$ cat src/rtl/uart_rx.sv
// uart_rx: 8N1 UART receiver with a one-deep valid/ready holding register.
//
// The line is brought through a 2-flop synchronizer. A down-counter bit timer
// finds the middle of each bit, where the FSM takes one sample. Received bytes
// go to rx_data/rx_valid. Stop-bit and overrun errors are flagged.
//
// Optional feature: define UART_RX_PARITY_EN to add an even-parity bit between
// the data bits and the stop bit. parity_err pulses on a mismatch. Without the
// macro the receiver is 8N1 only and parity_err is tied low.
//
// Ports:
//   clk         system clock, all logic on posedge
//   reset_n     asynchronous active-low reset
//   RS232_Rx    serial line, idle high, asynchronous to clk
//   rx_ready    consumer accepts rx_data when rx_valid & rx_ready
//   rx_data     received byte, LSB received first
//   rx_valid    rx_data holds an unconsumed byte
//   frame_err   one-cycle pulse: stop bit sampled low
//   overrun     sticky: a byte was dropped while rx_valid was high
//   parity_err  one-cycle pulse: parity mismatch (0 without UART_RX_PARITY_EN)
//   busy        receiver is not idle
module uart_rx #(
   parameter int unsigned CLKS_PER_BIT = 104
) (
   input  logic       clk,
   input  logic       reset_n,
   input  logic       RS232_Rx,
   input  logic       rx_ready,
   output logic [7:0] rx_data,
   output logic       rx_valid,
   output logic       frame_err,
   output logic       overrun,
   output logic       parity_err,
   output logic       busy
);

   localparam int unsigned CntW = (CLKS_PER_BIT > 1) ? $clog2(CLKS_PER_BIT) : 1;
   localparam logic [CntW-1:0] HalfLoad = CntW'(CLKS_PER_BIT / 2 - 1);
   localparam logic [CntW-1:0] FullLoad = CntW'(CLKS_PER_BIT - 1);

   localparam logic [2:0] StIdle    = 3'd0;
   localparam logic [2:0] StStart   = 3'd1;
   localparam logic [2:0] StData    = 3'd2;
`ifdef UART_RX_PARITY_EN
   localparam logic [2:0] StParity  = 3'd3;
`endif
   localparam logic [2:0] StStop    = 3'd4;
   localparam logic [2:0] StBrkWait = 3'd5;

   logic            rx_meta_q, rx_s_q;
   logic [2:0]      state_q, state_d;
   logic [CntW-1:0] cnt_q, cnt_d;
   logic [2:0]      idx_q, idx_d;
   logic [7:0]      shift_q, shift_d;
   logic [7:0]      data_q, data_d;
   logic            valid_q, valid_d;
   logic            ferr_q, ferr_d;
   logic            ovr_q, ovr_d;
   logic            perr_q, perr_d;
`ifdef UART_RX_PARITY_EN
   logic            par_q, par_d;
`endif
   logic            tick;

   assign tick = (cnt_q == '0);

   always_comb begin
      state_d = state_q;
      cnt_d   = cnt_q;
      idx_d   = idx_q;
      shift_d = shift_q;
      data_d  = data_q;
      valid_d = valid_q;
      ferr_d  = 1'b0;
      ovr_d   = ovr_q;
      perr_d  = 1'b0;
`ifdef UART_RX_PARITY_EN
      par_d   = par_q;
`endif

      // Handshake first; a delivery in the same cycle overrides it below.
      if (valid_q && rx_ready) begin
         valid_d = 1'b0;
         ovr_d   = 1'b0;
      end

      case (state_q)
         StIdle: begin
            if (!rx_s_q) begin
               cnt_d   = HalfLoad;
               state_d = StStart;
            end
         end
         StStart: begin
            if (!tick) begin
               cnt_d = cnt_q - 1'b1;
            end else if (!rx_s_q) begin
               cnt_d   = FullLoad;
               idx_d   = 3'd0;
               state_d = StData;
            end else begin
               // Start bit gone by mid-bit: a glitch, not a frame.
               state_d = StIdle;
            end
         end
         StData: begin
            if (!tick) begin
               cnt_d = cnt_q - 1'b1;
            end else begin
               shift_d = {rx_s_q, shift_q[7:1]};
               cnt_d   = FullLoad;
               idx_d   = idx_q + 3'd1;
               if (idx_q == 3'd7) begin
`ifdef UART_RX_PARITY_EN
                  state_d = StParity;
`else
                  state_d = StStop;
`endif
               end
            end
         end
`ifdef UART_RX_PARITY_EN
         StParity: begin
            if (!tick) begin
               cnt_d = cnt_q - 1'b1;
            end else begin
               par_d   = rx_s_q;
               cnt_d   = FullLoad;
               state_d = StStop;
            end
         end
`endif
         StStop: begin
            if (!tick) begin
               cnt_d = cnt_q - 1'b1;
            end else if (rx_s_q) begin
               if (!valid_q || rx_ready) begin
                  data_d  = shift_q;
                  valid_d = 1'b1;
               end else begin
                  ovr_d = 1'b1;
               end
`ifdef UART_RX_PARITY_EN
               perr_d = ^shift_q ^ par_q;
`endif
               state_d = StIdle;
            end else begin
               ferr_d  = 1'b1;
               state_d = StBrkWait;
            end
         end
         StBrkWait: begin
            // Hold off until the line returns high so a break cannot retrigger.
            if (rx_s_q) begin
               state_d = StIdle;
            end
         end
         default: state_d = StIdle;
      endcase
   end

   always_ff @(posedge clk or negedge reset_n) begin
      if (!reset_n) begin
         rx_meta_q <= 1'b1;
         rx_s_q    <= 1'b1;
         state_q   <= StIdle;
         cnt_q     <= '0;
         idx_q     <= 3'd0;
         shift_q   <= 8'h00;
         data_q    <= 8'h00;
         valid_q   <= 1'b0;
         ferr_q    <= 1'b0;
         ovr_q     <= 1'b0;
         perr_q    <= 1'b0;
`ifdef UART_RX_PARITY_EN
         par_q     <= 1'b0;
`endif
      end else begin
         rx_meta_q <= RS232_Rx;
         rx_s_q    <= rx_meta_q;
         state_q   <= state_d;
         cnt_q     <= cnt_d;
         idx_q     <= idx_d;
         shift_q   <= shift_d;
         data_q    <= data_d;
         valid_q   <= valid_d;
         ferr_q    <= ferr_d;
         ovr_q     <= ovr_d;
         perr_q    <= perr_d;
`ifdef UART_RX_PARITY_EN
         par_q     <= par_d;
`endif
      end
   end

   assign rx_data    = data_q;
   assign rx_valid   = valid_q;
   assign frame_err  = ferr_q;
   assign overrun    = ovr_q;
   assign parity_err = perr_q;
   assign busy       = (state_q != StIdle);

endmodule

$ cat config.mk
export PLATFORM = ihp-sg13g2
export DESIGN_NAME = uart_rx
export DESIGN_NICKNAME = d
export VERILOG_FILES = /design/src/rtl/uart_rx.sv
export SDC_FILE = /design/constraint.sdc
export NUM_CORES = 1
export LEC_CHECK = 0
export BUFFER_PORTS_ARGS = -buffer_cell sg13g2_buf_2
export CORE_ASPECT_RATIO = 0.9
export CORE_MARGIN = 20
export CORE_UTILIZATION = 33
export DETAILED_ROUTE_END_ITERATION = 10
export GPL_TIMING_DRIVEN = 0
export SYNTH_ARGS = -nofsm -noshare
export SYNTH_HDL_FRONTEND = slang
export SYNTH_SLANG_ARGS = --single-unit
$ cat constraint.sdc
create_clock -name clk -period 1.2 [get_ports clk]
set_input_delay 0.06 -clock clk [delete_from_list [all_inputs] [get_ports clk]]
set_output_delay 0.06 -clock clk [all_outputs]
set_load 0.03 [all_outputs]
# --- Word level (Yosys, flattened, before mapping) ---
# Index checks and enable logic that the tools add are counted.
classes:
  eq_ne: 14
  muxes: 32
  addsub: 2
  reduce_logical: 13
ops:
  columns: ["op", "count"]
  rows:
  - ["$mux 7", 5]
  - ["$mux 3", 10]
  - ["$pmux 7 s4", 1]
  - ["$ne 2x2->1 const B", 8]
  - ["$pmux 3 s5", 1]
  - ["$mux 1", 13]
  - ["$reduce_and 4->1", 3]
  - ["$eq 3x3->1 const B", 3]
  - ["$logic_not 7->1", 1]
  - ["$sub 7x1->7 const B", 1]
  - ["$pmux 3 s2", 1]
  - ["$reduce_and 6->1", 1]
  - ["$reduce_bool 4->1", 1]
  - ["$add 3x1->3 const B", 1]
  - ["$eq 3x1->1 const B", 1]
  - ["$eq 3x2->1 const B", 1]
  - ["$logic_not 3->1", 1]
  - ["$ne 3x3->1 const B", 1]
  - ["$reduce_bool 3->1", 1]
  - ["$mux 2", 1]
  - ["$reduce_and 2->1", 1]
  - ["$reduce_bool 2->1", 1]
  - ["$logic_and 1x1->1", 1]
  - ["$logic_not 1->1", 1]
  - ["$logic_or 1x1->1", 1]
totals:
  elab_cells: 71
  out_inout_bits: 13
  input_bits: 4
  ff_bits: 34

# --- Depth between registers and ports, before layout ---
# Gate-level depths: netlist of the first run.
depth:
  word_depth: 6
  depth_mapped: 7
  mapped_depth_nobuf: 5

# --- Worst setup path before layout of the first run ---
# OpenSTA, ideal clock, no wires.
synth_timing:
  path_type: "register -> register"
  startpoint: "register cnt_q[0]"
  endpoint: "register cnt_q[3]"
  t_arrival_ns: 1.054
  setup_time_ns: 0.122
  slack_ns: 0.024
  t_required_ns: 1.078
  stages_incl_launch_ff: 7
  n_path_buf: 1
  synth_period_minus_slack_ns: 1.176
  path_cell_list: "dfrbpq_1 -> nor4_2 -> nand2_2 -> a221oi_1 -> buf_2 -> nand2b_1 -> o21ai_1"
synth_via:
  elab_chain_len: 3
  word_cells_on_any_way: 9
  classes_between: "1 x add/sub; 2 x eq/ne; 4 x mux; 2 x reduce/logical"
synth_rtl:
  columns: ["item", "line", "rtl"]
  rows:
  - ["start, declared", "52", "logic [CntW-1:0] cnt_q, cnt_d;"]
  - ["start signal, assigned", "182", "cnt_q <= cnt_d;"]
  - ["$sub 7x1->7 or $logic_not 7->1 (tied branches)", null, null]
  - ["$mux 7 (tied with other cells)", "134", "if (!tick) begin"]
  - ["$pmux 7 s4 or $reduce_and 4->1 (tied branches)", null, null]
# Parallel ways exist; a longest one is shown, timed or not. The select of a mux whose other input is x is not followed.
# A chain may end at the register's enable or synchronous reset.

# --- Worst setup path in the final report of the first run ---
layout_timing:
  startpoint: "register cnt_q[3]"
  endpoint: "register cnt_q[3]"
# Same word-level chain as after synthesis.

==> flow_summary.json, run 1 <==
{
  "run_status": "completed",
  "clock_latency_of_the_later_clocked_register_in_the_worst_skew_pair_ps": 220,
  "h-tree-depth": 3,
  "metal3_length_mm": 2.209,
  "period_minus_slack_ps": 1183,
  "fanout_violations": 0,
  "finish.utilization": 0.4268,
  "yosys_most_used_dff": "dfrbpq_1",
  "metal4RoutedLength_um": 19,
  "synth_seq_cells": 34,
  "cts_max_path_buffers": 2,
  "grt_setup_unrepaired": "yes",
  "synthesis.area_sq_mm": 0.002832,
  "vias_per_cell": 5.815,
  "setup.worst_path.class": "reg2reg",
  "detailroute.via_count": 1134,
  "clkSlewWorstSetupHoldPaths_ps": 40,
  "post_route_cells_drive_above_1_share": 0.2923,
  "grt.total_usage": 0.03777,
  "mean_cell_area_of_the_mapped_netlist_sq_um": 20.09,
  "yosysUniqueCellTypes": 27,
  "cp.arrival_ps": 1290,
  "detailed_routing_wirelength_on_metal2_mm": 2.148,
  "layout.area.seq_sq_mm": 0.001675,
  "floorplan_die_height_um": 127.9,
  "synth-warning-count": 1,
  "worstPathMaxFanout": 8,
  "remaining_drc_errors": 0,
  "detailedPlacementHpwl_mm": 3.114,
  "max-vdd-ir-drop_v": 0.005261,
  "antennaDiodeCount": 0,
  "worstPathRequired_ps": 1310,
  "detail_route.wl_per_cell_um": 22.45,
  "maximum_number_of_pins_on_one_net_before_global_route_repair": 9,
  "final-hold-violation-count": 0,
  "io-pin-count": 17,
  "gr-total-overflow": 0,
  "placeableCoreArea_sq_mm": 0.008103,
  "core.rowCount": 22,
  "cts_root_buf": "buf_4",
  "fin_crit_sh": 0.9861,
  "final_nets": 195,
  "clkSinkCount": 34,
  "fin_skew_ps": 4.868,
  "area_of_the_multi_input_gates_sq_mm": 0.001116,
  "placement.io_buffers": 15,
  "total_wirelength_mm": 4.377,
  "grt_antenna_before_repair": 0,
  "cp-end-kind": "flop",
  "total_leakage_power_nw": 311.1,
  "synth_seq_area_share": 0.5881,
  "drt_iter0_drc": 65,
  "chipWidth_um": 137.7,
  "finalInstanceArea_sq_mm": 0.003458,
  "slew_violations": 0,
  "max_slew.worst_pin.slew_ps": 236.3,
  "number_of_placed_instances_with_taps_included": 166,
  "flow.area_growth_from_synthesis_pct": 22.10,
  "slew-limit-headroom": 0.9058,
  "syn_nets": 145,
  "critical_path.startpoint_type": "flop",
  "logic_depth_of_the_worst_register_to_register_path": 7,
  "first_pass_iters": 4,
  "placedInstanceArea_sq_mm": 0.003041,
  "finish.cell_count_without_fillers": 195,
  "design.die.area_sq_mm": 0.01760,
  "total_power_w": 0.002922,
  "grt_pass1_wl_mm": 7.142,
  "cts_inserted_buffers": 9,
  "post_synth_inst_count": 141,
  "routability_congestion_estimate_from_global_placement": 0.5308,
  "min-delay-path-class": "in2async",
  "final-setup-viol-count": 0,
  "num-fill-cells": 479,
  "tritoncts": "built",
  "first_global_vias": 1201,
  "final_antenna_net_count": 0,
  "power.density_mw_per_mm2": 845.1,
  "drv.max_cap_violation_count": 0,
  "maxClockFrequency_mhz": 845.1,
  "taps": 0,
  "floorplan.initialDensity": 0.3495
}
cell type report:
| class | instances | area share |
|---|---|---|
| tie cells | 1 | 0.002099 |
| clock buffers | 9 | 0.03778 |
| clock inverters | 6 | 0.009444 |
| multi-input cells | 96 | 0.3227 |
| flip-flops and latches | 34 | 0.4843 |
| inverters | 5 | 0.007870 |
| plain buffers | 5 | 0.01522 |
| repair buffers | 39 | 0.1207 |
cell families (layout without fill, tap and decap cells):
logic type | Yosys count | in the layout | synth area share
buffers and inverters | 10 | 64 | 0.02819
AO/OA/AOI/OAI | 34 | 34 | 0.1140
flip-flops | 34 | 34 | 0.5881
XOR/XNOR | 1 | 1 | 0.005125
multiplexers | 18 | 18 | 0.1166
other | 1 | 1 | 0.002562
AND/OR/NAND/NOR | 43 | 43 | 0.1454
report_power, final:
part,switching (W),internal (W)
combinational,0.000283,0.000298
sequential,0.0000795,0.00170
clock,0.000269,0.000289
placed cells by master, fill, tap and decap left out, drive strengths merged, types with 4 or more instances in the layout:
master / count
mux2: 18
nand2: 10
nor2: 7
dfrbpq: 34
o21ai: 22
nor3: 4
nand2b: 6
inv: 11
a21oi: 9
buf: 51
nor2b: 5
flip-flops by register name (all words and copies together) (netlist names):
| register | flops |
|---|---|
| rx_valid | 1 |
| cnt_q | 7 |
| rx_s_q | 1 |
| idx_q | 3 |
| rx_data | 8 |
| shift_q | 8 |
| overrun | 1 |
| state_q | 3 |
| rx_meta_q | 1 |
| frame_err | 1 |
routing by layer:
layer	global-route usage	part of all wire	vias to the layer above
Metal1	-	-	629
Metal2	0.08384	0.49	501
Metal3	0.06888	0.50	4
Metal4	0	0.0043	0
Metal5	0	0	-
critical path, cell delays in order (launching register included):
cell and delay [ps]:
dfrbpq_2 200, nor4_2 200, nand2_2 90, a221oi_1 210
buf_2 140, buf_8 80, nand2b_1 80, o21ai_1 60
worst paths after layout:
check	start	end	slack, ps
worst max-delay path	cnt_q[3]	cnt_q[3]	20
worst min-delay path	reset_n	rx_data[0]	160
worst max register to register	cnt_q[3]	cnt_q[3]	20
worst min register to register	rx_meta_q	rx_s_q	200
max in group asynchronous	reset_n	shift_q[0]	730
min in group clk	rx_meta_q	rx_s_q	200
what timing repair did:
item,in CTS,in global routing
hold endpoints to repair,2,0
hold buffers,2,0
setup buffers,5,7
pin swaps,3,10
gates resized for setup,14,11
endpoints found under the setup margin,23,26
metrics by stage:
step	hold WS (ps)	TNS, ps	setup slack, ps
floorplan	110.8	0	24.13
global placement	171.7	-1613	-147.1
detailed placement	170.9	-3428	-271.5
CTS	162.9	0	3.217
global route	168.4	-679.9	-67.34
finish	164.1	0	16.74
cells in the mapped netlist (3+ instances only):
cell,count,area share
nor3_1,3,0.0096
o21ai_1,22,0.070
nand2b_1,6,0.019
nand3_1,3,0.0096
nor2b_1,5,0.016
a21oi_1,9,0.029
mux2_1,16,0.10
nand2_1,8,0.020
inv_1,5,0.0096
nor2_1,7,0.018
dfrbpq_1,34,0.59
(Power assumes the default switching activity.)
==> run 2: changes to the inputs <==
--- a/config.mk
+++ b/config.mk
@@ -11,6 +11,7 @@
 export CORE_UTILIZATION = 33
 export DETAILED_ROUTE_END_ITERATION = 10
 export GPL_TIMING_DRIVEN = 0
+export SETUP_SLACK_MARGIN = 0.5
 export SYNTH_ARGS = -nofsm -noshare
 export SYNTH_HDL_FRONTEND = slang
 export SYNTH_SLANG_ARGS = --single-unit
==> run 2 against run 1 <==
  * First-iteration DRC count grew 20%
  * Clock power grew 2%
  * Sequential share of layout area down 4.6 points
  * Clock-buffer cell count grew 1
  * Flip-flop and latch count is the same
  * Cell area grew 11%
  * Global-route usage grew 0.43 points
  * Setup slack worse by 16 ps
  * Power is 6.3% higher
  * Die area did not move
  * Critical path type unchanged
  * Largest cell class unchanged
==> flow_summary.json, run 2 (synthesized netlist as in run 1, its figures left out) <==
{
  "run_status": "completed",
  "cts_inserted_buffers": 9,
  "fin_skew_ps": 5.252,
  "placeableCoreArea_sq_mm": 0.008103,
  "final-setup-viol-count": 0,
  "detail_route.wl_per_cell_um": 24.08,
  "first_global_vias": 1288,
  "grt_setup_unrepaired": "yes",
  "grt_antenna_before_repair": 0,
  "floorplan.initialDensity": 0.3495,
  "drv.max_cap_violation_count": 0,
  "cts_root_buf": "buf_4",
  "grt_pass1_wl_mm": 7.948,
  "clkSlewWorstSetupHoldPaths_ps": 40,
  "startpoint": "cnt_q[2]",
  "holdCritStartpoint": "rx_ready",
  "maximum_number_of_pins_on_one_net_before_global_route_repair": 9,
  "cp-end-kind": "flop",
  "detailedPlacementHpwl_mm": 3.310,
  "first_pass_iters": 4,
  "h-tree-depth": 3,
  "cts_max_path_buffers": 2,
  "drt_iter0_drc": 78,
  "worstPathRequired_ps": 1310,
  "clkSinkCount": 34,
  "period_minus_slack_ps": 1199,
  "cp.arrival_ps": 1310,
  "routability_congestion_estimate_from_global_placement": 0.4778,
  "finish.utilization": 0.4727,
  "io-pin-count": 17,
  "slew-limit-headroom": 0.9009,
  "critical_path.startpoint_type": "flop",
  "layout.cells.most_common": "dfrbpq_1",
  "tritoncts": "built",
  "placement.io_buffers": 15,
  "antennaDiodeCount": 0,
  "gr-total-overflow": 0,
  "max-vdd-ir-drop_v": 0.004982,
  "remaining_drc_errors": 0,
  "area_of_the_multi_input_gates_sq_mm": 0.001158,
  "core.rowCount": 22,
  "post_route_cells_drive_above_1_share": 0.3474,
  "num-fill-cells": 461,
  "hold_slack_ps": 85.44,
  "min-delay-path-class": "in2reg",
  "layout.area.seq_sq_mm": 0.001678,
  "crit-reg2reg-launch": "cnt_q[2]",
  "design.die.area_sq_mm": 0.01760,
  "setup_tns_ps": 0,
  "worstPathMaxFanout": 4,
  "grt.total_usage": 0.04211,
  "setup.worst_path.class": "reg2reg",
  "final_antenna_net_count": 0,
  "flow.area_growth_from_synthesis_pct": 35.23,
  "vias_per_cell": 5.784,
  "detailroute.via_count": 1232,
  "total_leakage_power_nw": 295.1,
  "clock_latency_of_the_later_clocked_register_in_the_worst_skew_pair_ps": 220,
  "fin_crit_sh": 0.9993,
  "final_nets": 212,
  "final-hold-violation-count": 0,
  "fanout_violations": 0,
  "post-route-worst-setup-slack_ps": 0.7960,
  "chipWidth_um": 137.7,
  "total_wirelength_mm": 5.130,
  "maxClockFrequency_mhz": 833.9,
  "slew_violations": 0,
  "max_slew.worst_pin.slew_ps": 248.5,
  "floorplan_die_height_um": 127.9,
  "preCtsSetupSlack_ps": -278.6,
  "taps": 0,
  "layout.cells.most_common_list": "dfrbpq_1, buf_1, o21ai_1",
  "power.density_mw_per_mm2": 811.1
}
==> run 2: changes by cell type in the layout (fill, tap and decap cells not counted), moves of 2 or more <==
| cell | delta |
|---|---|
| dfrbpq_2 | +2 |
| buf_16 | +4 |
| nand2_2 | +3 |
| nor2_1 | -2 |
| nor2_2 | +2 |
| buf_1 | +11 |
| nand2_1 | -3 |
| dfrbpq_1 | -2 |
| buf_8 | +3 |
==> run 2: power breakdown <==
part           internal (W)  switching, W  total, W
Clock              0.000299      0.000270  0.000569
Sequential          0.00171     0.0000674   0.00177
Combinational      0.000406      0.000359  0.000765
==> run 2: path summary, 6_finish.rpt <==
kind | slack (ps) | to | cells after the start
max in group asynchronous | 610 | rx_data[0] | 3
min | 90 | rx_valid | 3
min in group asynchronous | 150 | shift_q[7] | 2
max | 0.8 | idx_q[2] | 8
min reg2reg | 200 | rx_s_q | 0
max reg2reg | 0.8 | idx_q[2] | 8
==> run 2: layer usage <==
metal,global-route usage,wire [um],vias up,part of all wire
Metal1,-,-,664,-
Metal2,0.1178,2898,548,0.56
Metal3,0.05822,2093,20,0.41
Metal4,0.001655,138,0,0.027
Metal5,0,0,-,0
==> run 2: what timing repair did <==
item | CTS | global route
pin swaps | 8 | 16
setup buffers | 15 | 15
resized for setup | 25 | 20
hold buffers | 2 | 0
hold endpoints to repair | 2 | 0
gates cloned | 0 | 0
setup endpoints to repair | 33 | 33
==> run 2: layout make-up <==
class	count	share of cell area
buffer	5	0.02037
inverter	5	0.007106
tie	1	0.001895
multi-input combinational	96	0.3022
timing repair buffer	56	0.1857
sequential	34	0.4382
clock inverter	6	0.008527
clock buffer	10	0.03600
==> run 2: through the flow <==
step	cells	power (W)	area [sq um]
CTS	198	0.002944	3556
global placement	156	0.002200	3016
finish	213	0.003107	3830
detailed placement	165	0.002244	3081
global route	213	0.003241	3830
floorplan	141	0.002119	2879
==> run 2: worst max-delay path: stages, from the launching register on <==
cell	delay, ps
dfrbpq_2	200
nor4_2	200
nand2_2	100
buf_2	90
buf_8	80
buf_16	70
or3_2	200
o21ai_1	100
o21ai_1	60
==> run 3: changes to the inputs <==
--- a/config.mk
+++ b/config.mk
@@ -5,11 +5,11 @@
 export SDC_FILE = /design/constraint.sdc
 export NUM_CORES = 1
 export LEC_CHECK = 0
-export BUFFER_PORTS_ARGS = -buffer_cell sg13g2_buf_2
 export CORE_ASPECT_RATIO = 0.9
 export CORE_MARGIN = 20
 export CORE_UTILIZATION = 33
 export DETAILED_ROUTE_END_ITERATION = 10
+export DONT_BUFFER_PORTS = 1
 export GPL_TIMING_DRIVEN = 0
 export SETUP_SLACK_MARGIN = 0.5
 export SYNTH_ARGS = -nofsm -noshare
==> run 3 against run 2 <==
  * The flow now finishes with violations (negative hold slack, negative setup slack)
  * Sequential share of layout area up 3.6 points
  * Clock-buffer cell count unchanged
  * Clock skew up 0.88 ps
  * Setup slack worse by 34 ps
  * Combinational power down 13%
  * First-iteration DRC count down 6.4%
  * Via count down 6.5%
  * Register-to-register slack worse by 30 ps
==> flow_summary.json, run 3 (synthesized netlist as in run 1, its figures left out) <==
{
  "final_nets": 185,
  "drv.max_cap_violation_count": 0,
  "clkSinkCount": 34,
  "post-route-worst-setup-slack_ps": -33.23,
  "io-pin-count": 17,
  "slew_violations": 0,
  "startpoint": "cnt_q[3]",
  "grt_antenna_before_repair": 0,
  "antennaDiodeCount": 0,
  "post_route_cells_drive_above_1_share": 0.3011,
  "clkPwrFrac": 0.191,
  "finish.cell_count_without_fillers": 186,
  "floorplan.initialDensity": 0.3495,
  "layout.cells.most_common": "dfrbpq_1",
  "final-setup-viol-count": 12,
  "design.die.area_sq_mm": 0.01760,
  "placeableCoreArea_sq_mm": 0.008103,
  "chipWidth_um": 137.7,
  "run_status": "complete, but fails checks",
  "critical_path.slowest_cell": "nor4_2",
  "detail_route.wl_per_cell_um": 25.81,
  "vias_per_cell": 6.194,
  "flow.area_growth_from_synthesis_pct": 25.05,
  "first_pass_iters": 4,
  "cts_inserted_buffers": 9,
  "total_wirelength_mm": 4.801,
  "routability_congestion_estimate_from_global_placement": 0.4782,
  "layout.cells.most_common_list": "dfrbpq_1, o21ai_1, mux2_1",
  "detailedPlacementHpwl_mm": 3.006,
  "floorplan_die_height_um": 127.9,
  "detailed_routing_wirelength_on_metal2_mm": 2.746,
  "metal4RoutedLength_um": 69,
  "period_minus_slack_ps": 1233,
  "min-delay-path-class": "in2async",
  "worstPathMaxFanout": 6,
  "post_cts_hold_buffer_count": 2,
  "cp.arrival_ps": 1330,
  "logic_depth_of_the_worst_register_to_register_path": 8,
  "maxClockFrequency_mhz": 810.9,
  "max-vdd-ir-drop_v": 0.005065,
  "detailroute.via_count": 1152,
  "fin_skew_ps": 6.137,
  "worst_reg2reg_path_endpoint": "idx_q[1]",
  "slew-limit-headroom": 0.9193,
  "clock_latency_of_the_later_clocked_register_in_the_worst_skew_pair_ps": 220,
  "endpoint": "idx_q[1]",
  "drt_iter0_drc": 73,
  "fin_crit_sh": 1.028,
  "placedInstanceArea_sq_mm": 0.002908,
  "hold_slack_ps": -67.72,
  "seqPwrFrac": 0.589,
  "remaining_drc_errors": 0,
  "power.density_mw_per_mm2": 849.9,
  "taps": 0,
  "number_of_placed_instances_with_taps_included": 145,
  "crit-reg2reg-launch": "cnt_q[3]",
  "failed_checks": "negative hold slack, negative setup slack",
  "finish.utilization": 0.4371,
  "setup_tns_ps": -196.9,
  "setup.worst_path.class": "reg2reg",
  "crit_path_max_incr_delay_ps": 220,
  "share_comb_of_total_power": 0.220,
  "crit_path_frequent_cell": "buf_8",
  "finalInstanceArea_sq_mm": 0.003542,
  "grt_pass1_wl_mm": 7.552,
  "first_global_vias": 1165,
  "core.rowCount": 22,
  "placement.io_buffers": 0,
  "cp-end-kind": "flop",
  "fraction_of_power_spent_switching_nets": 0.2152,
  "worstPathCellList": "nor4_2 > nand2_2 > buf_4 > buf_8 > buf_8 > or3_2 > buf_2 > o21ai_1",
  "max_slew.worst_pin.slew_ps": 202.4,
  "cts_max_path_buffers": 2,
  "final_antenna_net_count": 0,
  "critPathBufInv": 4,
  "p_int_w": 0.002362,
  "worstPathRequired_ps": 1290,
  "final-hold-violation-count": 34,
  "grt.total_usage": 0.03968,
  "route.top_layer_used": "Metal4",
  "regToRegSetupSlack_ps": -30,
  "count_of_cell_instances_traversed_by_the_critical_path": 8,
  "cp_delay_by_family_top": "simple AND/OR/NAND/NOR gates",
  "fanout_violations": 0,
  "h-tree-depth": 3,
  "clkSlewWorstSetupHoldPaths_ps": 40,
  "grt_setup_unrepaired": "yes",
  "maximum_number_of_pins_on_one_net_before_global_route_repair": 35,
  "gr-total-overflow": 0,
  "critical_path.startpoint_type": "flop",
  "p_switching_w": 0.0006478,
  "metal3_length_mm": 1.984,
  "total_leakage_power_nw": 310.1,
  "tritoncts": "built",
  "cts_root_buf": "buf_4"
}
-- run 3: cell count changes in the layout (fill, tap and decap cells not counted), sizes merged --
| cell | change |
|---|---|
| buf | -27 |
-- run 3: repair_timing --
action                                 in CTS  in global routing
endpoints found under the hold margin      36                 34
setup endpoints to repair                  33                 33
gates resized for setup                    24                 11
setup buffers                              16                  7
pin swaps                                   8                 11
-- run 3: worst min path at each step --
| stage | cells past startpoint | slack [ps] | startpoint | to |
|---|---|---|---|---|
| final | 0 | -70 | reset_n | idx_q[2] |
| after floorplan | 1 | 110 | RS232_Rx | rx_meta_q |
| after detailed placement | 1 | 120 | RS232_Rx | rx_meta_q |
| after global placement | 1 | 120 | RS232_Rx | rx_meta_q |
| after CTS | 0 | -60 | reset_n | rx_meta_q |
| after global routing | 0 | -90 | reset_n | idx_q[2] |
-- run 3: layer usage --
metal,global-route usage,up-vias
Metal1,-,612
Metal2,0.1067,530
Metal3,0.05901,10
Metal4,0,0
Metal5,0,-
-- run 3: worst reg2reg max path, stage delays in order (launching register included) --
cell and delay (ps):
dfrbpq_2 190, nor4_2 220, nand2_2 110, buf_4 90, buf_8 70, buf_8 80, or3_2 170, buf_2 90
o21ai_1 80
-- run 3: through the flow --
stage	worst slack (ps)	power, W
final	-33.23	0.003010
after detailed placement	-266.0	0.002213
after global placement	-83.51	0.002176
after global routing	-131.6	0.003142
after CTS	5.389	0.002884
after floorplan	90.48	0.002119
-- run 3: cell type report --
class,count,area (sq um)
clock buffers,10,137.9
tie cells,1,7.258
plain buffers,5,78.02
repair buffers,29,439.1
clock inverters,6,32.66
inverters,5,27.22
flip-flops and latches,34,1678
multi-input cells,96,1141
fillers,465,4561
-- run 3: power groups by stage --
| stage | Combinational (W) | Sequential, W | Clock, W |
|---|---|---|---|
| detailed placement | 0.000415 | 0.00180 | 0 |
| finish | 0.000662 | 0.00177 | 0.000576 |
| CTS | 0.000528 | 0.00177 | 0.000585 |
| global route | 0.000729 | 0.00178 | 0.000631 |
| floorplan | 0.000345 | 0.00177 | 0 |
| global placement | 0.000390 | 0.00179 | 0 |
